===== src/rtl/ctl_stack_unit.sv =====
// ctl_stack_unit: per-PE enable (predication) stack plus call/return-address stack for the sequencer.
// Define CTL_STACK_GUARD_EN to enable overflow/underflow/illegal-op faults and the ERR state.
module ctl_stack_unit #(
    parameter int ADDR_W     = 16,
    parameter int CALL_DEPTH = 4,
    parameter int EN_DEPTH   = 32
) (
    input  logic                            clk,
    input  logic                            reset,
    input  logic                            op_valid,
    input  logic [2:0]                      op,
    input  logic                            cond,
    input  logic [ADDR_W-1:0]               call_addr,
    input  logic                            err_clr,
    output logic                            op_ready,
    output logic                            en,
    output logic                            take,
    output logic [ADDR_W-1:0]               ret_addr,
    output logic [$clog2(CALL_DEPTH+1)-1:0] call_cnt,
    output logic [$clog2(EN_DEPTH)-1:0]     en_cnt,
    output logic                            err,
    output logic [1:0]                      err_code
);
    localparam int CW = $clog2(CALL_DEPTH+1);
    localparam int EW = $clog2(EN_DEPTH);
    localparam logic [CW-1:0] CALL_FULL = CW'(CALL_DEPTH);
    localparam logic [EW-1:0] EN_FULL   = EW'(EN_DEPTH-1);
    localparam logic [1:0] E_OVF = 2'd1;
    localparam logic [1:0] E_UNF = 2'd2;
    localparam logic [1:0] E_ILL = 2'd3;

`ifdef CTL_STACK_GUARD_EN
    localparam bit GUARD = 1'b1;
`else
    localparam bit GUARD = 1'b0;
`endif

    typedef enum logic [2:0] {
        OP_NOP, OP_ALLEN, OP_POPEN, OP_PUSHEN, OP_JUMPF, OP_CALL, OP_RET, OP_RSVD
    } op_t;

    logic [EN_DEPTH-1:0] en_stk_q, en_stk_d;
    logic [ADDR_W-1:0]   call_stk_q [CALL_DEPTH];
    logic [ADDR_W-1:0]   call_stk_d [CALL_DEPTH];
    logic [CW-1:0]       call_cnt_q, call_cnt_d;
    logic [EW-1:0]       en_cnt_q, en_cnt_d;
    logic                take_q, take_d;
    logic [ADDR_W-1:0]   ret_addr_q, ret_addr_d;
    logic                accept;
    logic                fault;
    logic [1:0]          fault_code;

    assign accept = op_valid && op_ready;

    // Entry 0 of the call stack is the top; pushes shift toward the bottom and drop the oldest.
    always_comb begin
        en_stk_d   = en_stk_q;
        call_stk_d = call_stk_q;
        call_cnt_d = call_cnt_q;
        en_cnt_d   = en_cnt_q;
        ret_addr_d = ret_addr_q;
        take_d     = 1'b0;
        fault      = 1'b0;
        fault_code = 2'd0;
        if (accept) begin
            case (op_t'(op))
                OP_ALLEN: en_stk_d[0] = 1'b1;
                OP_POPEN: begin
                    if (GUARD && en_cnt_q == '0) begin
                        fault      = 1'b1;
                        fault_code = E_UNF;
                    end else begin
                        en_stk_d = {1'b0, en_stk_q[EN_DEPTH-1:1]};
                        if (en_cnt_q != '0) en_cnt_d = en_cnt_q - 1'b1;
                    end
                end
                OP_PUSHEN: begin
                    if (GUARD && en_cnt_q == EN_FULL) begin
                        fault      = 1'b1;
                        fault_code = E_OVF;
                    end else begin
                        en_stk_d = {en_stk_q[EN_DEPTH-2:0], en_stk_q[0]};
                        if (en_cnt_q != EN_FULL) en_cnt_d = en_cnt_q + 1'b1;
                    end
                end
                OP_JUMPF: begin
                    take_d = ~(en_stk_q[0] & cond);
                    if (!cond) en_stk_d[0] = 1'b0;
                end
                OP_CALL: begin
                    if (en_stk_q[0]) begin
                        if (GUARD && call_cnt_q == CALL_FULL) begin
                            fault      = 1'b1;
                            fault_code = E_OVF;
                        end else begin
                            for (int i = CALL_DEPTH-1; i > 0; i--) call_stk_d[i] = call_stk_q[i-1];
                            call_stk_d[0] = call_addr;
                            if (call_cnt_q != CALL_FULL) call_cnt_d = call_cnt_q + 1'b1;
                            take_d = 1'b1;
                        end
                    end
                end
                OP_RET: begin
                    if (en_stk_q[0]) begin
                        if (GUARD && call_cnt_q == '0) begin
                            fault      = 1'b1;
                            fault_code = E_UNF;
                        end else begin
                            ret_addr_d = (call_cnt_q == '0) ? '0 : call_stk_q[0];
                            for (int i = 0; i < CALL_DEPTH-1; i++) call_stk_d[i] = call_stk_q[i+1];
                            call_stk_d[CALL_DEPTH-1] = '0;
                            if (call_cnt_q != '0) call_cnt_d = call_cnt_q - 1'b1;
                            take_d = 1'b1;
                        end
                    end
                end
                OP_RSVD: begin
                    if (GUARD) begin
                        fault      = 1'b1;
                        fault_code = E_ILL;
                    end
                end
                default: ;
            endcase
        end
    end

    always_ff @(posedge clk or posedge reset) begin
        if (reset) begin
            en_stk_q   <= '1;
            call_cnt_q <= '0;
            en_cnt_q   <= '0;
            take_q     <= 1'b0;
            ret_addr_q <= '0;
            for (int i = 0; i < CALL_DEPTH; i++) call_stk_q[i] <= '0;
        end else begin
            en_stk_q   <= en_stk_d;
            call_stk_q <= call_stk_d;
            call_cnt_q <= call_cnt_d;
            en_cnt_q   <= en_cnt_d;
            take_q     <= take_d;
            ret_addr_q <= ret_addr_d;
        end
    end

    assign en       = en_stk_q[0];
    assign take     = take_q;
    assign ret_addr = ret_addr_q;
    assign call_cnt = call_cnt_q;
    assign en_cnt   = en_cnt_q;

`ifdef CTL_STACK_GUARD_EN
    typedef enum logic {RUN, ERR} state_t;
    state_t     state_q;
    logic [1:0] err_code_q;

    // A clear in ERR wins over a simultaneous op, which op_ready=0 already rejects.
    always_ff @(posedge clk or posedge reset) begin
        if (reset) begin
            state_q    <= RUN;
            err_code_q <= 2'd0;
        end else begin
            case (state_q)
                RUN: if (fault) begin
                    state_q    <= ERR;
                    err_code_q <= fault_code;
                end
                ERR: if (err_clr) begin
                    state_q    <= RUN;
                    err_code_q <= 2'd0;
                end
                default: state_q <= RUN;
            endcase
        end
    end

    assign op_ready = (state_q == RUN);
    assign err      = (state_q == ERR);
    assign err_code = err_code_q;
`else
    logic unused_guard;
    assign unused_guard = &{1'b0, err_clr, fault, fault_code};
    assign op_ready = 1'b1;
    assign err      = 1'b0;
    assign err_code = 2'd0;
`endif

endmodule


===== config.mk =====
export PLATFORM = asap7
export DESIGN_NAME = ctl_stack_unit
export DESIGN_NICKNAME = d
export VERILOG_FILES = /design/src/rtl/ctl_stack_unit.sv
export SDC_FILE = /design/constraint.sdc
export NUM_CORES = 1
export LEC_CHECK = 0
export BUFFER_PORTS_ARGS = -buffer_cell BUFx2_ASAP7_75t_R
export CORE_UTILIZATION = 30
export CORNER = BC
export DETAILED_ROUTE_END_ITERATION = 8
export GPL_TIMING_DRIVEN = 0
export PLACE_DENSITY = 0.45
export SLEW_MARGIN = 5
export SYNTH_ARGS = -nofsm -noshare
export SYNTH_HDL_FRONTEND = slang
export SYNTH_SLANG_ARGS = --single-unit

===== constraint.sdc =====
# times in ps, capacitances in fF
create_clock -name clk -period 450 [get_ports clk]
set_input_delay 45 -clock clk [delete_from_list [all_inputs] [get_ports clk]]
set_output_delay 45 -clock clk [all_outputs]
set_load 2 [all_outputs]

==> out/qor.txt, run 1 <==
Max cap viols = 0
Final WL = 1944 microns
Async SR Flop Fraction = 100.0%
Vias in the first global route = 5648
Status = finished, final reports clean
DR iter-0 viols = 134
Post-Route Setup TNS = 0 ps
CP top delay family = adder cells
Fmax = 4.633 GHz
Share of the synthesized area in the top cell type = 51.85%
Part of the power in registers = 45.8%
Top post-synthesis cells by area = DFFASRHQNx1 52%, OAI21x1 6.9%, OA211x2 6.6%, NAND2x1 5.1%, AO221x1 4.9%
H-Tree Depth = 4
DP HPWL = 1358 microns
M2 wire length = 820 microns
P_leak = 50.99 nW
Worst-Margin Slew = 94.99 ps
Layout area overhead = 20.60%
Pint = 0.9881 mW
Worst Path Arrival = 259 ps
CP max FO = 10
Switching Fraction = 33.40%
Max Buffers Root-to-Sink = 2
Critical path required time = 493 ps
CTS clock-pin slew for the worst setup and hold paths = 12 ps
First-pass GRT wire length = 3052 microns
Die Height = 19.17 microns
Commonest non-fill, non-tap cells in the layout = 122 x TIEHIx1, 121 x DFFASRHQNx1, 76 x BUFx2
Pre-Repair DR Iteration Count = 4
Mapped Area = 88.46 sq um
Period Utilization, post-route = 47.97%
Synthesis-stage register bit count = 121
GP Congestion = 0.5454
Die Area = 367.5 sq um
Sw Pwr = 0.4955 mW
Skew-Pair Late Insertion Delay = 62 ps
Antenna Nets Post-Route = 0
Residual DRC = 0
Worst Skew = 3.671 ps
Vias per inst = 6.866
PwrDens = 13910 nW/um^2
Cell-by-cell listing of the critical path = BUFx2 > BUFx6f > NAND2x1 > NOR2x1 > BUFx2 > FAx1 > FAx1 > OA211x2 > AOI21x1
Num ports = 54
GRT overflow = 0
Yosys top cell by area = DFFASRHQNx1
VDD IR max = 0.003632 V
Max_slew headroom = 70.32%
Post-route worst setup slack = 234.2 ps
Final setup violating endpoints = 0
Clock power frac = 30.9%
Die width = 19.17 microns
Max stage delay on crit path = 37 ps
Seq/Total Area, Yosys = 51.85%
M4 wire len = 121 microns
Setup CP Type = in -> reg
Critical R2R Launch = en_stk_q[0]
# port buffers = 46
CTS buffer count = 17
Fin cells = 889
Cells after DPL = 856
RSZ-0062 raised after global routing = false
Pin count of the biggest net entering global routing = 56
Comb pwr share = 23.3%
Antenna Cells = 0
Synth Warn # = 1
Tot GR Track Use = 6.605%
Buffers & Inverters on Critical Path = 3
Vias post-DR = 6104
Final hold violation count = 0
HP Class = in -> async
CP startpoint = op[1]
Startpoint types = input port
Clock sink count = 121
Most common cell after layout, fill and taps aside = TIEHIx1
Share of cells above drive strength 1 = 25.95%
CP endpoint kind = register
DR WL/cell = 2.187 microns
Tot Pwr = 1.484 mW
Max Transition Viols Final = 0
M3 WL post-DR = 964 microns
Syn Inst Count = 559
Nets = 776
Place WS = 173.8 ps
Slowest CP cell = FAx1
Core area = 291.2 sq um
Initial core utilization = 30.38%
Site row count = 63
Minimum clock period = 215.9 ps
Post-synth top flop = DFFASRHQNx1
Post-Syn Area per Cell = 0.1582 sq um
Netlist cell types = 36
CTS tree = done
Root Buffer = BUFx4
-- timing repair --
action | 4_1_cts | 5_1_grt
hold buffers | 1 | 0
setup buffers | 0 | 0
hold endpoints to repair | 2 | 0
resized for setup | 0 | 0
-- layer usage --
metal / part of all wire, % / up-vias / GRT usage (%)
M7: 0 / - / 0
M2: 42 / 3600 / 15.65
M1: - / 2212 / -
M3: 50 / 249 / 13.16
M6: 0 / 0 / 0
M4: 6.2 / 43 / 1.993
M5: 1.9 / 0 / 1.479
-- area by class of cell --
type | instances | area (sq um)
well taps | 126 | 3.674
flip-flops and latches | 121 | 45.87
tie cells | 125 | 5.468
multi-input cells | 316 | 34.89
inverters | 73 | 3.281
repair buffers | 49 | 4.068
plain buffers | 47 | 4.359
fillers | 1445 | 184.5
clock buffers | 20 | 4.010
clock inverters | 12 | 1.064
-- final timing paths --
path / end / slack [ps] / cells past startpoint
setup / recovery: en_cnt[2] / 234 / 9
hold / removal: call_stk_q[4] / 5 / 2
setup reg to reg: call_stk_q[56] / 249 / 6
hold reg to reg: call_stk_q[4] / 36 / 1
max in group asynchronous: en_stk_q[0] / 369 / 3
min in group clk: en_stk_q[31] / 7 / 2
-- cells by family (layout without fill, tap and decap cells) --
| kind of cell | after synthesis | in the layout | share of synthesized area, % |
|---|---|---|---|
| AOI/OAI and AO/OA | 211 | 211 | 28.09 |
| DFF | 121 | 121 | 51.85 |
| buffers and inverters | 120 | 201 | 8.604 |
| and+or+nand+nor | 98 | 98 | 9.972 |
| xor gates and xnor gates | 5 | 5 | 0.9230 |
| adders and majority gates | 2 | 2 | 0.4615 |
| other | 2 | 125 | 0.09890 |
-- Yosys cell counts, drive strengths merged (7+ instances only) --
library cell  number
INV               73
OAI22             16
NAND2             53
OR3               26
BUF               47
AO21              38
OA211             50
OAI21             52
AO221             30
DFFASRHQN        121
AND3               7
AOI21             18
-- metrics by stage --
step                utilization (%)  instance area, sq um  hold slack [ps]
finish                        36.64                 106.7            5.039
global route                  36.64                 106.7            4.216
CTS                           36.64                 106.7            4.462
detailed placement            34.87                 101.5            38.20
global placement              34.64                 100.9            37.89
floorplan                         -                 93.84            36.87
-- state kept, by name, summed over array words and instances, names as in the netlist --
name and count:
call_cnt 3, call_stk_q 64, en_cnt 5, en_stk_q 32, ret_addr 16, take 1
-- power groups by stage --
stage,logic [mW],clock network [mW],registers [mW]
6_report,0.346,0.458,0.679
5_1_grt,0.368,0.479,0.690
4_1_cts,0.349,0.464,0.681
3_5_place_dp,0.347,0,0.689
3_3_place_gp,0.343,0,0.693
2_1_floorplan,0.276,0,0.676
Note: power is estimated with default switching activity, not from simulation.
==> run 2: changes to the inputs <==
--- a/config.mk
+++ b/config.mk
@@ -5,12 +5,13 @@
 export SDC_FILE = /design/constraint.sdc
 export NUM_CORES = 1
 export LEC_CHECK = 0
+export ABC_AREA = 1
 export BUFFER_PORTS_ARGS = -buffer_cell BUFx2_ASAP7_75t_R
 export CORE_UTILIZATION = 30
 export CORNER = BC
 export DETAILED_ROUTE_END_ITERATION = 8
 export GPL_TIMING_DRIVEN = 0
-export PLACE_DENSITY = 0.45
+export PLACE_DENSITY = 0.46
 export SLEW_MARGIN = 5
 export SYNTH_ARGS = -nofsm -noshare
 export SYNTH_HDL_FRONTEND = slang
==> constraint.sdc (replaced) <==
# times in ps, capacitances in fF
create_clock -name clk -period 180 [get_ports clk]
set_input_delay 18 -clock clk [delete_from_list [all_inputs] [get_ports clk]]
set_output_delay 18 -clock clk [all_outputs]
set_load 2 [all_outputs]
==> out/qor.txt, run 2 <==
Status = finished, final reports clean
Core area = 302.3 sq um (+3.8%)
H-Tree Depth = 4 (unchanged)
Setup CP Type = reg -> reg
Area fraction in compound gates after synthesis = 24.57% (-3.5 points)
Max Buffers Root-to-Sink = 2 (unchanged)
Pre-Repair DR Iteration Count = 2 (-2)
DR iter-0 viols = 134 (unchanged)
Synthesis-stage register bit count = 121 (unchanged)
CTS tree = done
Antenna Cells = 0 (unchanged)
Share of the synthesized area in the top cell type = 49.68% (-2.2 points)
P_leak = 52.51 nW (+3.0%)
Largest family of logic cells by synthesized area = compound AO/OA/AOI/OAI gates
Die Area = 381.9 sq um (+3.9%)
Switching Fraction = 35.05% (+1.7 points)
Max stage delay on crit path = 47 ps (+11 ps)
HP Class = in -> reg
Xor/xnor cell area share of the yosys netlist = 1.042% (+0.12 points)
Seq/Total Area, Yosys = 49.68% (-2.2 points)
Max cap viols = 0 (unchanged)
M2 Use GR = 16.09% (+0.45 points)
DP HPWL = 1387 microns (+2.2%)
Sw Pwr = 1.539 mW (+210%)
Slowest CP cell = DFFASRHQNx1
CP max FO = 8 (-2)
Setup slack, reg-to-reg = 7 ps (-243 ps)
Critical path required time = 230 ps (-264 ps)
Max FFs per register = 64 (unchanged)
Final WL = 1972 microns (+1.4%)
Worst Skew = 4.530 ps (+0.8589 ps)
Tot GR Track Use = 6.474% (-0.13 points)
Cell-by-cell listing of the critical path = AND2x2 > NAND2x2 > NOR2x1 > NOR2x1 > NAND2x2 > XOR2x2
Post-synthesis adder-cell area fraction = 0.4422% (-0.019 points)
Synth Warn # = 1 (unchanged)
VDD IR max = 0.008539 V (+140%)
First-pass GRT wire length = 3109 microns (+1.9%)
Site row count = 64 (+1.6%)
Root Buffer = BUFx4
Layout area overhead = 24.92%
Yosys top cell by area = DFFASRHQNx1
M4 Resource Use GR = 1.873% (-0.12 points)
Worst Path Arrival = 223 ps (-36 ps)
Worst-Margin Slew = 89.83 ps (-5.157 ps)
CTS clock-pin slew for the worst setup and hold paths = 12 ps (about the same)
Top post-synthesis cells by area = DFFASRHQNx1 50%, AO21x1 16%, NOR2x1 10%, OAI21x1 4.8%, INVx1 4.1%
Pint = 2.852 mW (+190%)
Stages on the worst setup path = 6 (-3)
Buffers & Inverters on Critical Path = 0 (-3)
Tot Pwr = 4.391 mW (+200%)
Syn Inst Count = 662 (+18%)
Vias post-DR = 6442 (+5.5%)
Layer with the highest usage = M2
Top-count cell post-synth = AO21x1
Final setup violating endpoints = 0 (unchanged)
Skew-Pair Late Insertion Delay = 63 ps (about the same)
R2R cell count = 6 (unchanged)
M3 usage = 12.32% (-0.83 points)
Residual DRC = 0 (unchanged)
Antenna Nets Post-Route = 0 (unchanged)
CTS buffer count = 17 (unchanged)
Top cells by count, synth = 174 x AO21x1, 121 x DFFASRHQNx1, 109 x NOR2x1, 87 x INVx1, 38 x OAI21x1
Max_slew headroom = 71.93% (+1.6 points)
Startpoint types = register
# port buffers = 48 (+4.3%)
Netlist cell types = 29 (-19%)
Die Height = 19.54 microns (+1.9%)
Vias in the first global route = 5924 (+4.9%)
# fillers = 1618 (+12%)
Clock sink count = 121 (unchanged)
Async SR Flop Fraction = 100.0% (unchanged)
Post-Route Setup TNS = 0 ps (unchanged)
GP Congestion = 0.5395 (-1.1%)
DR WL/cell = 1.882 microns (-14%)
Worst Hold Launch = cond
Worst Hold End = en_stk_q[0]
Vias per inst = 6.147 (-10%)
Final hold violation count = 0 (unchanged)
Part of the power in registers = 40.1% (-5.7 points)
CP endpoint kind = register
Share of cells above drive strength 1 = 22.28% (-3.7 points)
RR Endpoint = call_cnt[0]
Minimum clock period = 173.4 ps
Hold path depth = 6
Post-synth top flop = DFFASRHQNx1
Top reg by flops = call_stk_q
Nets = 933 (+20%)
Max Transition Viols Final = 0 (unchanged)
CP top delay family = simple AND/OR/NAND/NOR gates
Die width = 19.54 microns (+1.9%)
PwrDens = 38080 nW/um^2 (+170%)
Post-synthesis simple-gate area fraction = 15.97% (+6.0 points)
Fmax = 5.767 GHz
Clock power frac = 25.9% (-5.0 points)
Critical R2R Launch = call_cnt[1]
Pin count of the biggest net entering global routing = 47 (-16%)
RSZ-0062 raised after global routing = true
Commonest non-fill, non-tap cells in the layout = 174 x AO21x1, 122 x TIEHIx1, 121 x DFFASRHQNx1
Post-Syn Area per Cell = 0.1395 sq um (-12%)
Comb pwr share = 34.0% (+11 points)
Initial core utilization = 30.54% (+0.16 points)
GRT overflow = 0 (unchanged)
Mapped Area = 92.32 sq um (+4.4%)
Most common cell after layout, fill and taps aside = AO21x1
Period Utilization, post-route = 96.34%
Num ports = 54 (unchanged)
==> run 2: layer usage <==
layer	vias to the layer above	routed length [microns]
M2	3690	911
M5	0	34
M6	0	0
M1	2516	-
M3	196	927
M4	40	97
M7	-	0
==> run 2: final cells by class <==
cell class | count | area [sq um] | area share (%)
Clock buffer | 20 | 3.951 | 3.426
Tap cell | 128 | 3.732 | 3.236
Timing Repair Buffer | 104 | 8.398 | 7.282
Sequential cell | 121 | 45.87 | 39.77
Inverter | 90 | 4.068 | 3.527
Clock inverter | 12 | 1.079 | 0.9355
Multi-Input combinational cell | 406 | 39.05 | 33.86
Buffer | 42 | 3.718 | 3.224
Tie cell | 125 | 5.468 | 4.741
==> run 2: worst max path at each step <==
stage                start           to  slack [ps]
2_1_floorplan  call_cnt[0]  call_cnt[0]         0.2
3_3_place_gp         op[2]    en_cnt[4]         -30
3_5_place_dp         op[2]    en_cnt[4]         -31
4_1_cts          en_cnt[4]    en_cnt[4]           1
5_1_grt          en_cnt[0]    en_cnt[0]        -0.4
6_report       call_cnt[1]  call_cnt[0]           7
==> run 2: what timing repair did <==
action | in CTS | in global routing
hold buffers | 42 | 0
setup buffers | 8 | 4
pin swaps | 1 | 0
endpoints found under the hold margin | 55 | 0
setup endpoints to repair | 81 | 29
gates resized for setup | 5 | 13
==> run 2: stage by stage <==
| stage | cell area [sq um] | setup slack (ps) | hold WS (ps) | utilization, % | std cells |
|---|---|---|---|---|---|
| finish | 115.3 | 6.593 | 3.239 | 38.15 | 1048 |
| detailed placement | 105.7 | -30.68 | 38.98 | 34.96 | 963 |
| global placement | 105.0 | -29.96 | 38.93 | 34.75 | 961 |
| CTS | 114.8 | 1.060 | 1.655 | 37.96 | 1045 |
| global route | 115.3 | -0.3843 | 1.646 | 38.15 | 1048 |
| floorplan | 97.82 | 0.1921 | 21.39 | - | 785 |
==> run 2: worst reg2reg max path, stage by stage, from the launching register on <==
cell and delay (ps):
DFFASRHQNx1 47, AND2x2 26, NAND2x2 19, NOR2x1 15, NOR2x1 14, NAND2x2 14
XOR2x2 27
==> run 2: logic make-up after synthesis <==
logic type               after synthesis
AO/OA/AOI/OAI                        236
AND/OR/NAND/NOR                      162
buffers and inverters                133
flip-flops                           121
XOR/XNOR                               6
adder cells (fa/ha/maj)                2
other                                  2
==> run 2: power by group through the flow <==
| stage | clock [mW] | combinational, mW | sequential (mW) |
|---|---|---|---|
| detailed placement | 0 | 1.38 | 1.80 |
| global placement | 0 | 1.37 | 1.81 |
| floorplan | 0 | 1.15 | 1.76 |
| CTS | 1.16 | 1.47 | 1.77 |
| global route | 1.19 | 1.58 | 1.79 |
| finish | 1.14 | 1.49 | 1.76 |
==> run 3: changes to the inputs <==
--- a/config.mk
+++ b/config.mk
@@ -7,11 +7,13 @@
 export LEC_CHECK = 0
 export ABC_AREA = 1
 export BUFFER_PORTS_ARGS = -buffer_cell BUFx2_ASAP7_75t_R
+export CELL_PAD_IN_SITES_DETAIL_PLACEMENT = 1
+export CELL_PAD_IN_SITES_GLOBAL_PLACEMENT = 1
 export CORE_UTILIZATION = 30
 export CORNER = BC
 export DETAILED_ROUTE_END_ITERATION = 8
 export GPL_TIMING_DRIVEN = 0
-export PLACE_DENSITY = 0.46
+export PLACE_DENSITY = 0.54
 export SLEW_MARGIN = 5
 export SYNTH_ARGS = -nofsm -noshare
 export SYNTH_HDL_FRONTEND = slang
==> out/qor.txt, run 3 (synthesis gave the netlist of run 2 again) <==
Status = finished, final reports clean
Final WL = 2098 microns (+6.4%)
Minimum clock period = 173.9 ps (+0.4744 ps)
Skew-Pair Late Insertion Delay = 64 ps (about the same)
Vias in the first global route = 6495 (+9.6%)
Vias per inst = 6.169 (+0.35%)
Fmax = 5.751 GHz (-0.27%)
Max Buffers Root-to-Sink = 2 (unchanged)
Max cap viols = 0 (unchanged)
Final hold violation count = 0 (unchanged)
DR iter-0 viols = 125 (-6.7%)
First-pass GRT wire length = 3383 microns (+8.8%)
GRT overflow = 0 (unchanged)
Top reg by flops = call_stk_q
Pre-Repair DR Iteration Count = 4 (+2)
Final setup violating endpoints = 0 (unchanged)
Area of the multi-input gates = 39.05 sq um (unchanged)
M3 WL post-DR = 1036 microns (+12%)
Vias post-DR = 6508 (+1.0%)
CTS clock-pin slew for the worst setup and hold paths = 13 ps (about the same)
CTS buffer count = 17 (unchanged)
GP Congestion = 0.5317 (-1.4%)
# port buffers = 48 (unchanged)
Initial core utilization = 30.54% (unchanged)
Most common cell after layout, fill and taps aside = AO21x1
Die width = 19.54 microns (unchanged)
CP endpoint kind = output pin
M2 wire length = 934 microns (+2.5%)
Die Area = 381.9 sq um (unchanged)
Core area = 302.3 sq um (unchanged)
HP Class = in -> reg
Critical path required time = 162 ps (-68 ps)
Share of cells above drive strength 1 = 22.87% (+0.59 points)
CP startpoint = en_cnt[0]
CP max FO = 4 (-4)
Worst-Margin Slew = 59.82 ps (-30.02 ps)
Antenna Nets Post-Route = 0 (unchanged)
Setup CP Type = reg -> out
Critical R2R Launch = en_cnt[3]
Worst Path Arrival = 156 ps (-67 ps)
VDD IR max = 0.008535 V (about the same)
Die Height = 19.54 microns (unchanged)
Nets = 940 (+0.75%)
Sequential cell area = 45.87 sq um (unchanged)
Pin count of the biggest net entering global routing = 43 (-8.5%)
# fillers = 1851 (+14%)
Post-Route Setup TNS = 0 ps (unchanged)
Tot GR Track Use = 6.915% (+0.44 points)
Site row count = 64 (unchanged)
Layout area overhead = 26.39%
Root Buffer = BUFx4
CTS tree = done
Fin util = 38.59% (+0.45 points)
Worst Skew = 4.850 ps (+0.3193 ps)
Worst Hold Launch = op[0]
P_leak = 53.40 nW (+1.7%)
Startpoint types = register
PwrDens = 37780 nW/um^2 (-0.78%)
H-Tree Depth = 4 (unchanged)
M4 wire len = 97 microns (unchanged)
Max_slew headroom = 81.31% (+9.4 points)
DP HPWL = 1528 microns (+10%)
Clock sink count = 121 (unchanged)
Num ports = 54 (unchanged)
Antenna Cells = 0 (unchanged)
Place WS = -31.77 ps (-1.093 ps)
Commonest non-fill, non-tap cells in the layout = 174 x AO21x1, 122 x TIEHIx1, 121 x DFFASRHQNx1
Max Transition Viols Final = 0 (unchanged)
Max FFs per register = 64 (unchanged)
Residual DRC = 0 (unchanged)
DR WL/cell = 1.989 microns (+5.7%)
Period Utilization, post-route = 96.60% (+0.26 points)
Post-route worst setup slack = 6.119 ps (-0.4744 ps)
[run 3: layout make-up]
class | instances | share of cell area (%)
sequential | 121 | 39.31
tie | 125 | 4.686
inverter | 90 | 3.499
clock inverter | 13 | 1.649
multi-input combinational | 406 | 33.46
clock buffer | 19 | 3.149
tap | 128 | 3.199
timing repair buffer | 110 | 7.785
buffer | 43 | 3.261
[run 3: timing repair]
item	4_1_cts	5_1_grt
gates resized for setup	6	12
pin swaps	1	2
hold endpoints to repair	52	0
hold buffers	43	0
setup endpoints to repair	79	54
setup buffers	9	7
[run 3: worst max-delay path: stages (launching register included)]
cell and delay, ps:
DFFASRHQNx1 54, BUFx3 22, INVx2 5, BUFx3 12
[run 3: report_power, final]
| part | leakage, nW | internal (mW) | switching (mW) |
|---|---|---|---|
| Clock | 4.51 | 0.621 | 0.510 |
| Sequential | 13.7 | 1.44 | 0.324 |
| Combinational | 35.2 | 0.769 | 0.745 |
[run 3: layer usage]
layer	part of all wire, %	vias to the layer above	GRT usage, %
M1	-	2530	-
M2	45	3744	16.60
M3	49	206	14.04
M4	4.6	28	1.832
M5	1.4	0	1.169
M6	0	0	0
M7	0	-	0
[run 3: final timing paths]
kind / to / slack [ps] / depth (start not counted)
setup / recovery: en_cnt[0] / 6 / 3
hold / removal: en_cnt[2] / 4 / 4
setup reg to reg: en_cnt[0] / 8 / 6
hold reg to reg: en_stk_q[26] / 41 / 1
max in group asynchronous: en_stk_q[2] / 80 / 7
min in group asynchronous: en_stk_q[22] / 5 / 5
[run 3: per-stage QoR]
step           area, sq um  cells  hold slack [ps]  power (mW)
2_1_floorplan        97.82    785            21.39       2.911
3_3_place_gp         105.0    961            39.65       3.173
3_5_place_dp         106.0    964            30.63       3.203
4_1_cts              115.8   1048            1.713       4.413
5_1_grt              116.7   1055            2.443       4.573
6_report             116.7   1055            3.789       4.408
